<file path="config.mk">
export PLATFORM = ihp-sg13g2
export DESIGN_NAME = obi_mem_arbiter
export DESIGN_NICKNAME = d
export VERILOG_FILES = /design/src/rtl/obi_mem_arbiter.sv
export SDC_FILE = /design/constraint.sdc
export NUM_CORES = 1
export LEC_CHECK = 0
export BUFFER_PORTS_ARGS = -buffer_cell sg13g2_buf_1
export CAP_MARGIN = 10
export CORE_ASPECT_RATIO = 2
export CORE_MARGIN = 25
export CORE_UTILIZATION = 35
export DETAILED_ROUTE_END_ITERATION = 12
export GPL_ROUTABILITY_DRIVEN = 0
export GPL_TIMING_DRIVEN = 0
export MAX_ROUTING_LAYER = Metal4
export PLACE_DENSITY = 0.79
export SYNTH_ARGS = -nofsm -noshare
export SYNTH_HDL_FRONTEND = slang
export SYNTH_SLANG_ARGS = --single-unit
</file>
<file path="constraint.sdc">
create_clock -name clk_i -period 2.2 [get_ports clk_i]
set_input_delay 0.44 -clock clk_i [delete_from_list [all_inputs] [get_ports clk_i]]
set_output_delay 0.44 -clock clk_i [all_outputs]
set_load 0.02 [all_outputs]
</file>
<file path="src/rtl/obi_mem_arbiter.sv">
// Two-port OBI arbiter (instruction/data) in front of one single-port SRAM.
// Round-robin on conflicts, fixed one-cycle response latency.
module obi_mem_arbiter #(
  parameter int unsigned MEM_WORDS = 16384,
  parameter logic [31:0] BASE_ADDR = 32'h0002_0000
) (
  input  logic                         clk_i,
  input  logic                         rst_i,
  input  logic                         i_req_i,
  output logic                         i_gnt_o,
  output logic                         i_rvalid_o,
  input  logic [31:0]                  i_addr_i,
  output logic [31:0]                  i_rdata_o,
  input  logic                         d_req_i,
  output logic                         d_gnt_o,
  output logic                         d_rvalid_o,
  input  logic [31:0]                  d_addr_i,
  input  logic                         d_we_i,
  input  logic [3:0]                   d_be_i,
  input  logic [31:0]                  d_wdata_i,
  output logic [31:0]                  d_rdata_o,
  output logic                         d_err_o,
  output logic                         mem_req_o,
  output logic                         mem_we_o,
  output logic [$clog2(MEM_WORDS)-1:0] mem_addr_o,
  output logic [3:0]                   mem_be_o,
  output logic [31:0]                  mem_wdata_o,
  input  logic [31:0]                  mem_rdata_i,
  output logic [31:0]                  conflict_cnt_o
);

  localparam int unsigned AW = $clog2(MEM_WORDS);

  logic        rr_d_q;
  logic        rsp_i_q;
  logic        rsp_d_q;
  logic        rsp_oor_q;
  logic        rsp_we_q;
  logic [31:0] cnt_q;
  logic [31:0] i_off;
  logic [31:0] d_off;
  logic        i_in;
  logic        d_in;
  logic        conflict;
  logic        i_gnt;
  logic        d_gnt;

  // Below-base addresses wrap to huge offsets, so one test covers both ends.
  assign i_off = i_addr_i - BASE_ADDR;
  assign d_off = d_addr_i - BASE_ADDR;
  assign i_in  = (i_off >> (AW + 2)) == '0;
  assign d_in  = (d_off >> (AW + 2)) == '0;

  assign conflict = i_req_i & d_req_i & ~rst_i;
  assign d_gnt = ~rst_i & d_req_i & (~i_req_i | rr_d_q);
  assign i_gnt = ~rst_i & i_req_i & (~d_req_i | ~rr_d_q);

  assign i_gnt_o = i_gnt;
  assign d_gnt_o = d_gnt;

  always_comb begin
    mem_req_o   = 1'b0;
    mem_we_o    = 1'b0;
    mem_addr_o  = '0;
    mem_be_o    = '0;
    mem_wdata_o = '0;
    unique case (1'b1)
      d_gnt: begin
        mem_req_o   = d_in;
        mem_we_o    = d_in & d_we_i;
        mem_addr_o  = d_off[AW+1:2];
        mem_be_o    = d_be_i;
        mem_wdata_o = d_wdata_i;
      end
      i_gnt: begin
        mem_req_o  = i_in;
        mem_addr_o = i_off[AW+1:2];
        mem_be_o   = 4'hF;
      end
      default: ;
    endcase
  end

  always_ff @(posedge clk_i or posedge rst_i) begin
    if (rst_i) begin
      rr_d_q    <= 1'b1;
      rsp_i_q   <= 1'b0;
      rsp_d_q   <= 1'b0;
      rsp_oor_q <= 1'b0;
      rsp_we_q  <= 1'b0;
      cnt_q     <= '0;
    end else begin
      rsp_i_q   <= i_gnt;
      rsp_d_q   <= d_gnt;
      rsp_oor_q <= d_gnt ? ~d_in : ~i_in;
      rsp_we_q  <= d_gnt & d_we_i;
      if (conflict) begin
        rr_d_q <= ~rr_d_q;
        if (cnt_q != '1)
          cnt_q <= cnt_q + 32'd1;
      end
    end
  end

  assign i_rvalid_o = rsp_i_q;
  assign d_rvalid_o = rsp_d_q;
  assign d_err_o    = rsp_d_q & rsp_oor_q;

  // Writes and out-of-range accesses answer with zero data.
  assign i_rdata_o = (rsp_i_q & ~rsp_oor_q) ? mem_rdata_i : '0;
  assign d_rdata_o = (rsp_d_q & ~rsp_oor_q & ~rsp_we_q)
                   ? mem_rdata_i : '0;

  assign conflict_cnt_o = cnt_q;

endmodule

</file>
* Yosys cells after proc, flatten, opt, wreduce, memory -nomap -nowiden
Cells that the tools add are included.
** Operators by class
- Add/sub/neg operators :: 3
- Eq/ne operators :: 1
- Muxes and demuxes :: 8
- Bitwise operators :: 22
- Reduce and logical (&&, ||, !) cells :: 3
** Operators with widths (count)
- 2-to-1 mux 32 bit :: 3
- logical NOT 32 bit :: 2
- subtractor 32 x 18 -> 32 bit, second input constant :: 2
- adder 32 x 1 -> 32 bit, second input constant :: 1
- != test 32 bit, second input constant :: 1
- case mux 14 bit (2 select lines) :: 1
- AND 1 bit :: 12
- inverter 1 bit :: 8
- case mux 4 bit (2 select lines) :: 1
- 2-to-1 mux 1 bit :: 2
- bitwise OR 1 bit :: 2
- case mux 1 bit (2 select lines) :: 1
- AND reduction 2 bit :: 1
** Storage, ports and cells
- Register bits after elaboration :: 37
- Input port bits :: 137

* Depth between registers and ports, before layout
Gate-level depths: netlist (run 1).
- Depth after elaboration :: 4
- Mapped depth :: 7
- Mapped depth without buffers :: 5

* Worst setup path before layout (run 1)
No wires, ideal clock.
- Kind :: input to output
- Start point :: input port rst_i
- End point :: output port mem_wdata_o[22]
- Arrival :: 1.744 ns
- Data required time :: 1.760 ns
- Path slack :: 0.016 ns
- Stages on the path :: 6
- Buffers on the path :: 2
- Cells stage by stage :: inv_1 -> nand2_1 -> a21oi_1 -> buf_1 -> buf_1 -> and2_1
** On the way
- Longest elaborated chain between the ends :: 4
** RTL lines
- start, declared :: line 8 : input logic rst_i,
- inverter 1 bit :: line 55 : assign d_gnt = ~rst_i & d_req_i & (~i_req_i | rr_d_q);
- AND 1 bit (2 in series) :: line 55
- via d_gnt_o :: line 15 : output logic d_gnt_o,
- 2-to-1 mux 32 bit :: line 67 : unique case (1'b1)
- end, declared :: line 27 : output logic [31:0] mem_wdata_o,
The timed path passes the listed nets, and every way through them passes these cells.

* Worst setup path in the final report (run 1)
- Start point :: input port rst_i
- End point :: output port mem_wdata_o[25]
** On the way
- Longest elaborated chain between the ends :: 4
** RTL lines (line)
- inverter 1 bit :: 55
- AND 1 bit (2 in series) :: 55
- 2-to-1 mux 32 bit :: 67
Every way passes these cells.

==> results of run 1 <==
worst paths after layout:
path                                                startpoint                        endpoint  slack [ns]
worst max-delay path                                     rst_i                 mem_wdata_o[25]        0.17
worst min-delay path            conflict_cnt_o[24]$_DFFE_PP0P_  conflict_cnt_o[24]$_DFFE_PP0P_        0.29
worst max register to register  conflict_cnt_o[22]$_DFFE_PP0P_   conflict_cnt_o[6]$_DFFE_PP0P_        0.72
worst min register to register  conflict_cnt_o[24]$_DFFE_PP0P_  conflict_cnt_o[24]$_DFFE_PP0P_        0.29
max in group asynchronous                                rst_i   conflict_cnt_o[4]$_DFFE_PP0P_        1.20
min in group asynchronous                                rst_i  conflict_cnt_o[26]$_DFFE_PP0P_        0.52
cell usage in the layout (no fill, tap or decap), types with 5 or more instances in the layout:
master,count
nor3_1,6
a21o_1,6
buf_8,10
nand2_1,8
a21oi_1,8
xnor2_1,19
nand3_1,12
buf_2,5
buf_1,317
a22oi_1,14
and2_1,106
nor4_1,10
dfrbpq_1,37
nor2_1,10
inv_1,27
nand4_1,11
metrics by stage:
step	hold WS, ns	setup TNS (ns)	util [%]	instance area, sq um
after global routing	0.313	0	55.5	7020
after global placement	0.278	-21.04	52.2	6610
after floorplan	0.269	0	-	4540
after detailed placement	0.287	-7.40	53.5	6770
after CTS	0.295	0	55.5	7020
final	0.290	0	55.5	7020
sequential cells by signal, summed over array words and instances, names as in the netlist:
name	flops
rsp_oor_q	1
rsp_we_q	1
rr_d_q	1
d_rvalid_o	1
conflict_cnt_o	32
i_rvalid_o	1
layer usage:
layer | GRT usage, % | vias to the layer above | share of wire (%)
Metal1 | - | 1732 | -
Metal2 | 25.5 | 1611 | 53
Metal3 | 14.8 | 85 | 45
Metal4 | 0 | 0 | 2.0
Metal5 | - | - | 0
what timing repair did:
item                       in CTS  in global routing
hold buffers                    0                  0
resized for setup               6                  2
cloned                          0                  0
setup buffers                   0                  0
setup endpoints to repair      43                 41
cells by family (layout without fill, tap and decap cells):
| kind of cell | after synthesis | in the layout | synth area share, % |
|---|---|---|---|
| AO/OA/AOI/OAI | 28 | 28 | 6.63 |
| flip-flops | 37 | 37 | 39.9 |
| XOR/XNOR | 23 | 23 | 7.36 |
| AND/OR/NAND/NOR | 189 | 189 | 39.8 |
| multiplexers | 1 | 1 | 0.400 |
| buffers and inverters | 42 | 361 | 5.84 |
power by group:
group / switching (mW) / internal, mW
Combinational: 0.223 / 0.144
Clock: 0.175 / 0.304
Sequential: 0.0363 / 0.979
final cells by class:
| cell class | count | area (sq um) | area share, % |
|---|---|---|---|
| Clock inverter | 3 | 16.3 | 0.232 |
| Timing Repair Buffer | 307 | 2260 | 32.1 |
| Buffer | 17 | 129 | 1.83 |
| Multi-Input combinational cell | 241 | 2460 | 35.0 |
| Sequential cell | 37 | 1810 | 25.8 |
| Clock buffer | 9 | 212 | 3.02 |
| Inverter | 25 | 138 | 1.96 |
==> results.sh, run 1 <==
export IMPL_outcome="finished, final reports clean"
export IMPL_cp_start_kind="primary input"
export IMPL_min_period_ns=2.03
export IMPL_grt_pass1_vias=3329
export IMPL_dieWidth_um=131
export IMPL_grt_first_pass_wirelength_mm=28.5
export IMPL_netlist_area_sq_um=4540
export IMPL_clockRootBuffer="buf_8"
export IMPL_cpPeakStageDelay_ns=0.13
export IMPL_numCtsBuffers=9
export IMPL_drv_slew=0
export IMPL_fin_skew_ns=0.00187
export IMPL_wl_metal2_mm=10.7
export IMPL_grt_setup_unrepaired="false"
export IMPL_tap_cells=0
export IMPL_hp_class="register to register"
export IMPL_synth_top_area_cell="dfrbpq_1"
export IMPL_drt_initial_drc_count=159
export IMPL_wire_per_inst_um=31.5
export IMPL_vias_per_cell=5.36
export IMPL_synth_distinct_cells=27
export IMPL_syn_nets=457
export IMPL_grt_usage_pct=13.6
export IMPL_drv_cap=0
export IMPL_fillers=756
export IMPL_reg2reg_depth=7
export IMPL_grt_start_max_net_pins=9
export IMPL_peakVddDrop_mv=3.69
export IMPL_clk_path_buf_depth=2
export IMPL_ys_top_cells_by_area="dfrbpq_1 40%, and2_1 21%, xnor2_1 6.1%, a22oi_1 3.3%, inv_1 3.0%"
export IMPL_dpl_hpwl_mm=18.5
export IMPL_end_kind="primary output"
export IMPL_worst_pin_slew_ns=0.382
export IMPL_stdcell_count=639
export IMPL_max_slew_margin_pct=84.8
export IMPL_setup_viol=0
export IMPL_synthTopCellsByCount="106 x and2_1, 37 x dfrbpq_1, 25 x inv_1"
export IMPL_crit_cells=12
export IMPL_routed_wl_mm=20.2
export IMPL_p_leak_nw=381
export IMPL_cp_max_fo=8
export IMPL_fin_ws_ns=0.175
export IMPL_synth_top_area_share_pct=39.9
export IMPL_synth_flop_cell="dfrbpq_1"
export IMPL_powerDensity_nw_per_um2=265
export IMPL_ant_nets=0
export IMPL_tritoncts="done"
export IMPL_p_total_mw=1.86
export IMPL_insertion_delay_ns=0.17
export IMPL_dp_cells=628
export IMPL_metal4WireLength_um=408
export IMPL_required_ns=1.76
export IMPL_path_clk_slew_ns=0.02
export IMPL_arrival_ns=1.59
export IMPL_drv_fanout=0
export IMPL_vias=3428
export IMPL_crit_top_cell="buf_1"
export IMPL_die_h_um=211
export IMPL_post_place_ws_ns=-0.261
export IMPL_row_count=42
export IMPL_num_antenna_cells=0
export IMPL_yosysWarnings=1
export IMPL_htree_levels=3
export IMPL_slowest_stage="buf_4"
export IMPL_finalHoldViolations=0
export IMPL_drive_above_1_share_pct=3.13
export IMPL_fin_crit_sh_pct=92.1
export IMPL_numPortBuffers=285
export IMPL_synth_area_per_cell_sq_um=14.2
export IMPL_clkSinkCount=37
export IMPL_crit_type="primary input to primary output"
export IMPL_synth_most_common_cell="and2_1"
export IMPL_crit_chain="buf_1 -> inv_2 -> buf_8 -> nand2_1 -> a21oi_1 -> buf_1 -> buf_4 -> buf_1 -> buf_1 -> buf_2 -> and2_1 -> buf_1"
export IMPL_synthToLayoutAreaGrowth_pct=54.8
export IMPL_grt_antenna_before_repair=0
export IMPL_min_path_cells=1
export IMPL_seq_area_frac_synth_pct=39.9
export IMPL_start_util_pct=35.9
export IMPL_fmax_mhz=494
export IMPL_first_pass_iters=4
export IMPL_synth_cells=320
export IMPL_fp_coreArea_sq_um=12700
export IMPL_synth_seq_cells=37
export IMPL_cp_top_family="buffers and inverters"
export IMPL_wl_metal3_mm=9.05
export IMPL_boundaryPins=290
export IMPL_drc=0
export IMPL_worst_path_buf_inv=9
export IMPL_grt_overflow=0
export IMPL_dieArea_sq_um=27500
export IMPL_finalNetCount=775
(Power assumes the default switching activity.)
==> run 2, diff against run 1 <==
--- a/config.mk
+++ b/config.mk
@@ -5,16 +5,18 @@
 export SDC_FILE = /design/constraint.sdc
 export NUM_CORES = 1
 export LEC_CHECK = 0
+export ABC_AREA = 1
 export BUFFER_PORTS_ARGS = -buffer_cell sg13g2_buf_1
 export CAP_MARGIN = 10
 export CORE_ASPECT_RATIO = 2
-export CORE_MARGIN = 25
-export CORE_UTILIZATION = 35
+export CORE_MARGIN = 22
+export CORE_UTILIZATION = 37
 export DETAILED_ROUTE_END_ITERATION = 12
 export GPL_ROUTABILITY_DRIVEN = 0
 export GPL_TIMING_DRIVEN = 0
 export MAX_ROUTING_LAYER = Metal4
 export PLACE_DENSITY = 0.79
+export RECOVER_POWER = 25
 export SYNTH_ARGS = -nofsm -noshare
 export SYNTH_HDL_FRONTEND = slang
 export SYNTH_SLANG_ARGS = --single-unit
==> results.sh, run 2 <==
export IMPL_outcome="complete, but fails checks"
export IMPL_violations="negative setup slack"
export IMPL_htree_levels=3
export IMPL_synth_area_per_cell_sq_um=11.3
export IMPL_die_h_um=212
export IMPL_p_comb_share_pct=21.0
export IMPL_setup_tns_final_ns=-0.966
export IMPL_drive_above_1_share_pct=9.47
export IMPL_synth_top_area_share_pct=34.9
export IMPL_fp_coreArea_sq_um=13900
export IMPL_numPortBuffers=285
export IMPL_row_count=44
export IMPL_synth_cells=458
export IMPL_synthTopCellsByCount="89 x nand2_1, 87 x nor2_1, 78 x inv_1"
export IMPL_peakVddDrop_mv=5.86
export IMPL_grt_first_pass_wirelength_mm=32.5
export IMPL_routed_wl_mm=23.0
export IMPL_setup_viol=22
export IMPL_p_clk_share_pct=26.1
export IMPL_tritoncts="done"
export IMPL_top_layer="Metal4"
export IMPL_stdcell_count=845
export IMPL_cp_max_fo=3
export IMPL_synth_distinct_cells=25
export IMPL_metal4WireLength_mm=1.62
export IMPL_synth_comb_area_leader="simple AND/OR/NAND/NOR gates"
export IMPL_netlist_area_sq_um=5190
export IMPL_place_area_sq_um=7440
export IMPL_first_pass_iters=4
export IMPL_ys_top_cells_by_area="dfrbpq_1 35%, nand2_1 12%, nor2_1 12%, inv_1 8.2%, nor2b_1 8.0%"
export IMPL_crit_top_cell="nor3_2"
export IMPL_switchingPower_mw=0.455
export IMPL_num_antenna_cells=0
export IMPL_dieArea_sq_um=27000
export IMPL_worst_path_buf_inv=4
export IMPL_grt_start_max_net_pins=11
export IMPL_p_sw_share_pct=24.1
export IMPL_cpPeakStageDelay_ns=0.19
export IMPL_sequentialPowerShare_pct=52.9
export IMPL_start_util_pct=37.4
export IMPL_p_leak_nw=383
export IMPL_wire_per_inst_um=27.2
export IMPL_dieWidth_um=128
export IMPL_insertion_delay_ns=0.17
export IMPL_crit_chain="nand2_2 -> nor3_2 -> nand4_1 -> buf_1 -> nor3_2 -> nand4_1 -> nor3_2 -> nand4_1 -> nor3_2 -> buf_2 -> nand3_1 -> nor3_2 -> nand3_1 -> buf_2 -> buf_1 -> nor3_2 -> nand2_1 -> nand2_1 -> nand2_1"
export IMPL_grt_overflow=0
export IMPL_synthXorXnorAreaFrac_pct=2.79
export IMPL_worst_pin_slew_ns=0.252
export IMPL_clk_path_buf_depth=2
export IMPL_ant_nets=0
export IMPL_wl_metal2_mm=12.0
export IMPL_drv_cap=0
export IMPL_max_slew_margin_pct=89.9
export IMPL_p_total_mw=1.89
export IMPL_end_kind="register"
export IMPL_slowest_stage="dfrbpq_2"
export IMPL_cp_top_family="simple AND/OR/NAND/NOR gates"
export IMPL_grt_pass1_vias=4259
export IMPL_wl_metal3_mm=9.34
export IMPL_tap_cells=0
export IMPL_fin_crit_sh_pct=104
export IMPL_fin_ws_ns=-0.0882
export IMPL_synth_top_area_cell="dfrbpq_1"
export IMPL_yosysWarnings=1
export IMPL_dpl_hpwl_mm=18.3
export IMPL_drv_slew=0
export IMPL_final_common_cell="buf_1"
export IMPL_syn_nets=595
export IMPL_grt_setup_unrepaired="true"
export IMPL_numCtsBuffers=9
export IMPL_synth_most_common_cell="nand2_1"
export IMPL_synthToLayoutAreaGrowth_pct=65.2
export IMPL_crit_type="register to register"
export IMPL_hp_class="register to register"
export IMPL_synth_compound_area_share_pct=5.76
export IMPL_synth_mux_area_share_pct=0
export IMPL_finalHoldViolations=0
export IMPL_fmax_mhz=437
export IMPL_seq_area_frac_synth_pct=34.9
export IMPL_arrival_ns=2.34
export IMPL_required_ns=2.25
export IMPL_min_period_ns=2.29
export IMPL_vias=4388
export IMPL_path_clk_slew_ns=0.03
export IMPL_final_area_sq_um=8580
export IMPL_boundaryPins=290
export IMPL_post_place_ws_ns=-0.466
export IMPL_synth_seq_cells=37
export IMPL_synth_flop_cell="dfrbpq_1"
export IMPL_p_int_mw=1.43
export IMPL_fin_util_pct=61.8
export IMPL_cp_start_kind="register"
export IMPL_grt_usage_pct=15.7
export IMPL_clkSinkCount=37
export IMPL_drv_fanout=0
export IMPL_drt_initial_drc_count=260
export IMPL_fin_skew_ns=0.00581
export IMPL_vias_per_cell=5.19
export IMPL_drc=0
export IMPL_hold_worst_slack_ns=0.303
export IMPL_final_cell_mix="378 x buf_1, 86 x nor2_1, 80 x inv_1"
export IMPL_dp_cells=767
export IMPL_grt_antenna_before_repair=0
export IMPL_powerDensity_nw_per_um2=220
export IMPL_largest_reg_flops=32
export IMPL_finalNetCount=981
export IMPL_yosys_area_share_simple_pct=44.9
export IMPL_cts_hold_buffers=0
export IMPL_clockRootBuffer="buf_8"
export IMPL_fillers=757
## run 2: cell types whose count changed in the layout (fill, tap and decap cells not counted), moves of 39 or more
| cell | change |
|---|---|
| and2_1 | -102 |
| buf_1 | +61 |
| inv_1 | +53 |
| nand2_1 | +51 |
| nor2_1 | +76 |
| nor2b_1 | +39 |
## run 2: worst reg2reg max path, stage by stage, from the launching register on
cell,delay (ns)
dfrbpq_2,0.19
nand2_2,0.06
nor3_2,0.12
nand4_1,0.12
buf_1,0.11
nor3_2,0.09
nand4_1,0.13
nor3_2,0.11
nand4_1,0.16
nor3_2,0.11
buf_2,0.11
nand3_1,0.11
nor3_2,0.16
nand3_1,0.13
buf_2,0.12
buf_1,0.08
nor3_2,0.11
nand2_1,0.07
nand2_1,0.04
nand2_1,0.04
## run 2: final timing paths
check | start | end | slack, ns | cells after the start
worst max-delay path | conflict_cnt_o[1]$_DFFE_PP0P_ | conflict_cnt_o[29]$_DFFE_PP0P_ | -0.09 | 19
worst min-delay path | conflict_cnt_o[2]$_DFFE_PP0P_ | conflict_cnt_o[2]$_DFFE_PP0P_ | 0.30 | 2
worst max register to register | conflict_cnt_o[1]$_DFFE_PP0P_ | conflict_cnt_o[29]$_DFFE_PP0P_ | -0.09 | 19
worst min register to register | conflict_cnt_o[2]$_DFFE_PP0P_ | conflict_cnt_o[2]$_DFFE_PP0P_ | 0.30 | 2
max in group asynchronous | rst_i | conflict_cnt_o[24]$_DFFE_PP0P_ | 1.17 | 4
min in group asynchronous | rst_i | conflict_cnt_o[28]$_DFFE_PP0P_ | 0.69 | 3
## run 2: power by group through the flow
| stage | logic [mW] | clock network [mW] | registers (mW) |
|---|---|---|---|
| floorplan | 0.178 | 0 | 1.01 |
| global placement | 0.345 | 0 | 0.997 |
| detailed placement | 0.361 | 0 | 0.999 |
| CTS | 0.383 | 0.494 | 0.994 |
| global route | 0.431 | 0.523 | 1.00 |
| finish | 0.396 | 0.492 | 0.998 |
## run 2: logic make-up after synthesis
family	count (synthesis)
AO/OA/AOI/OAI	31
flip-flops	37
AND/OR/NAND/NOR	282
buffers and inverters	98
XOR/XNOR	10
## run 2: per-layer routing
metal	global-route usage (%)	vias to the layer above
Metal1	-	2196
Metal2	30.1	1964
Metal3	15.9	228
Metal4	1.01	0
Metal5	-	-
## run 2: final cells by class
| class | instances | area [sq um] | area share, % |
|---|---|---|---|
| repair buffers | 375 | 2950 | 34.3 |
| multi-input cells | 323 | 2940 | 34.3 |
| flip-flops and latches | 37 | 1820 | 21.2 |
| inverters | 78 | 426 | 4.97 |
| plain buffers | 20 | 218 | 2.54 |
| clock buffers | 9 | 212 | 2.47 |
| clock inverters | 3 | 16.3 | 0.190 |
## run 2: timing repair
item                                    CTS  global route
resized for setup                        41            36
pin swaps                                13            25
setup buffers                            68            12
endpoints found under the setup margin   32            32
==> run 3, diff against run 2 <==
--- a/config.mk
+++ b/config.mk
@@ -6,7 +6,7 @@
 export NUM_CORES = 1
 export LEC_CHECK = 0
 export ABC_AREA = 1
-export BUFFER_PORTS_ARGS = -buffer_cell sg13g2_buf_1
+export BUFFER_PORTS_ARGS = -buffer_cell sg13g2_buf_2
 export CAP_MARGIN = 10
 export CORE_ASPECT_RATIO = 2
 export CORE_MARGIN = 22
==> results.sh, run 3 (synthesized netlist as in run 2, its figures left out) <==
export IMPL_setup_tns_final_ns=-1.70
export IMPL_crit_type="register to register"
export IMPL_grt_start_max_net_pins=11
export IMPL_fmax_mhz=434
export IMPL_wl_metal3_mm=9.51
export IMPL_violations="negative setup slack"
export IMPL_cp_start_kind="register"
export IMPL_synthToLayoutAreaGrowth_pct=72.8
export IMPL_path_clk_slew_ns=0.03
export IMPL_ff2ff_setup_slack_ns=-0.11
export IMPL_boundaryPins=290
export IMPL_htree_levels=3
export IMPL_min_period_ns=2.31
export IMPL_first_pass_iters=5
export IMPL_clockRootBuffer="buf_8"
export IMPL_grt_usage_pct=15.8
export IMPL_num_antenna_cells=0
export IMPL_grt_antenna_before_repair=0
export IMPL_peakVddDrop_mv=1.87
export IMPL_ant_nets=0
export IMPL_fp_coreArea_sq_um=13900
export IMPL_setup_worst_path_end="conflict_cnt_o[28]$_DFFE_PP0P_"
export IMPL_dp_cells=767
export IMPL_r2r_start="conflict_cnt_o[0]$_DFFE_PP0P_"
export IMPL_reg2reg_to="conflict_cnt_o[28]$_DFFE_PP0P_"
export IMPL_p_leak_nw=376
export IMPL_final_common_cell="buf_2"
export IMPL_hp_class="register to register"
export IMPL_tritoncts="done"
export IMPL_drv_fanout=0
export IMPL_grt_pass1_vias=4109
export IMPL_die_h_um=212
export IMPL_tap_cells=0
export IMPL_worst_pin_slew_ns=0.276
export IMPL_fin_ws_ns=-0.106
export IMPL_drt_initial_drc_count=320
export IMPL_fin_skew_ns=0.00433
export IMPL_powerDensity_nw_per_um2=214
export IMPL_dieWidth_um=128
export IMPL_dpl_hpwl_mm=18.9
export IMPL_grt_first_pass_wirelength_mm=32.6
export IMPL_arrival_ns=2.36
export IMPL_crit_start="conflict_cnt_o[0]$_DFFE_PP0P_"
export IMPL_clkSinkCount=37
export IMPL_finalHoldViolations=0
export IMPL_grt_overflow=0
export IMPL_grt_setup_unrepaired="true"
export IMPL_routed_wl_mm=23.5
export IMPL_end_kind="register"
export IMPL_vias=4512
export IMPL_wire_per_inst_um=28.2
export IMPL_fillers=729
export IMPL_hold_worst_slack_ns=0.306
export IMPL_metal4WireLength_mm=1.83
export IMPL_drv_cap=0
export IMPL_clk_path_buf_depth=2
export IMPL_reg2reg_depth=18
export IMPL_cp_max_fo=4
export IMPL_max_slew_margin_pct=89.0
export IMPL_start_util_pct=37.4
export IMPL_required_ns=2.25
export IMPL_largest_reg_flops=32
export IMPL_row_count=44
export IMPL_vias_per_cell=5.41
export IMPL_fin_util_pct=64.6
export IMPL_outcome="complete, but fails checks"
export IMPL_drc=0
export IMPL_numPortBuffers=285
export IMPL_finalNetCount=970
export IMPL_cts_hold_buffers=0
export IMPL_fin_crit_sh_pct=105
export IMPL_final_cell_mix="275 x buf_2, 94 x buf_1, 85 x nor2_1"
export IMPL_insertion_delay_ns=0.17
export IMPL_stdcell_count=834
export IMPL_wl_metal2_mm=12.2
export IMPL_setup_viol=29
export IMPL_dieArea_sq_um=27000
export IMPL_numCtsBuffers=9
export IMPL_drive_above_1_share_pct=41.1
export IMPL_drv_slew=0
## run 3: worst min path at each step
| stage | start | cells past startpoint | end | slack [ns] |
|---|---|---|---|---|
| final | conflict_cnt_o[30]$_DFFE_PP0P_ | 2 | conflict_cnt_o[30]$_DFFE_PP0P_ | 0.31 |
| after floorplan | rr_d_q$_DFFE_PP1P_ | 1 | rr_d_q$_DFFE_PP1P_ | 0.27 |
| after global placement | rr_d_q$_DFFE_PP1P_ | 1 | rr_d_q$_DFFE_PP1P_ | 0.28 |
| after CTS | conflict_cnt_o[24]$_DFFE_PP0P_ | 2 | conflict_cnt_o[24]$_DFFE_PP0P_ | 0.30 |
| after detailed placement | conflict_cnt_o[24]$_DFFE_PP0P_ | 2 | conflict_cnt_o[24]$_DFFE_PP0P_ | 0.29 |
| after global routing | conflict_cnt_o[30]$_DFFE_PP0P_ | 2 | conflict_cnt_o[30]$_DFFE_PP0P_ | 0.32 |
## run 3: worst max-delay path, stage by stage (launching register included)
cell      delay [ns]
dfrbpq_2        0.19
nand2_2         0.06
nor3_2          0.11
nand4_1         0.13
buf_1           0.10
nor3_2          0.11
nand4_1         0.14
nor3_2          0.12
nand4_1         0.16
nor3_2          0.13
buf_2           0.11
nand3_1         0.10
nor3_2          0.12
nand3_1         0.16
buf_2           0.13
buf_2           0.08
xnor2_1         0.07
nand2_1         0.10
nand2_2         0.05
## run 3: what timing repair did
action / CTS / global route
pin swaps: 18 / 16
endpoints found under the setup margin: 32 / 32
gates resized for setup: 51 / 15
setup buffers: 55 / 8
## run 3: layout make-up
type	count	area (sq um)	area share (%)
Sequential cell	37	1820	20.3
Multi-Input combinational cell	323	2910	32.4
Clock inverter	3	16.3	0.182
Timing Repair Buffer	364	3370	37.6
Clock buffer	9	212	2.37
Inverter	78	426	4.75
Buffer	20	218	2.43
## run 3: layer usage
layer   vias up  part of all wire [%]  track usage (%)
Metal5        -                     0                -
Metal4        0                   7.8            0.223
Metal3      281                    40             15.9
Metal2     2052                    52             31.2
Metal1     2179                     -                -
## run 3: stage by stage
step | worst slack [ns] | total power, mW | area [sq um]
finish | -0.106 | 1.92 | 8980
global route | -0.255 | 1.99 | 8980
CTS | -0.0631 | 1.92 | 8880
detailed placement | -0.461 | 1.41 | 7950
global placement | -0.220 | 1.39 | 7780
floorplan | 0.0787 | 1.19 | 5190
## run 3: where the power goes
| part | total (mW) | switching, mW | internal (mW) |
|---|---|---|---|
| clock network | 0.491 | 0.187 | 0.304 |
| registers | 0.996 | 0.0245 | 0.972 |
| logic | 0.436 | 0.244 | 0.192 |
| total | 1.92 | 0.455 | 1.47 |
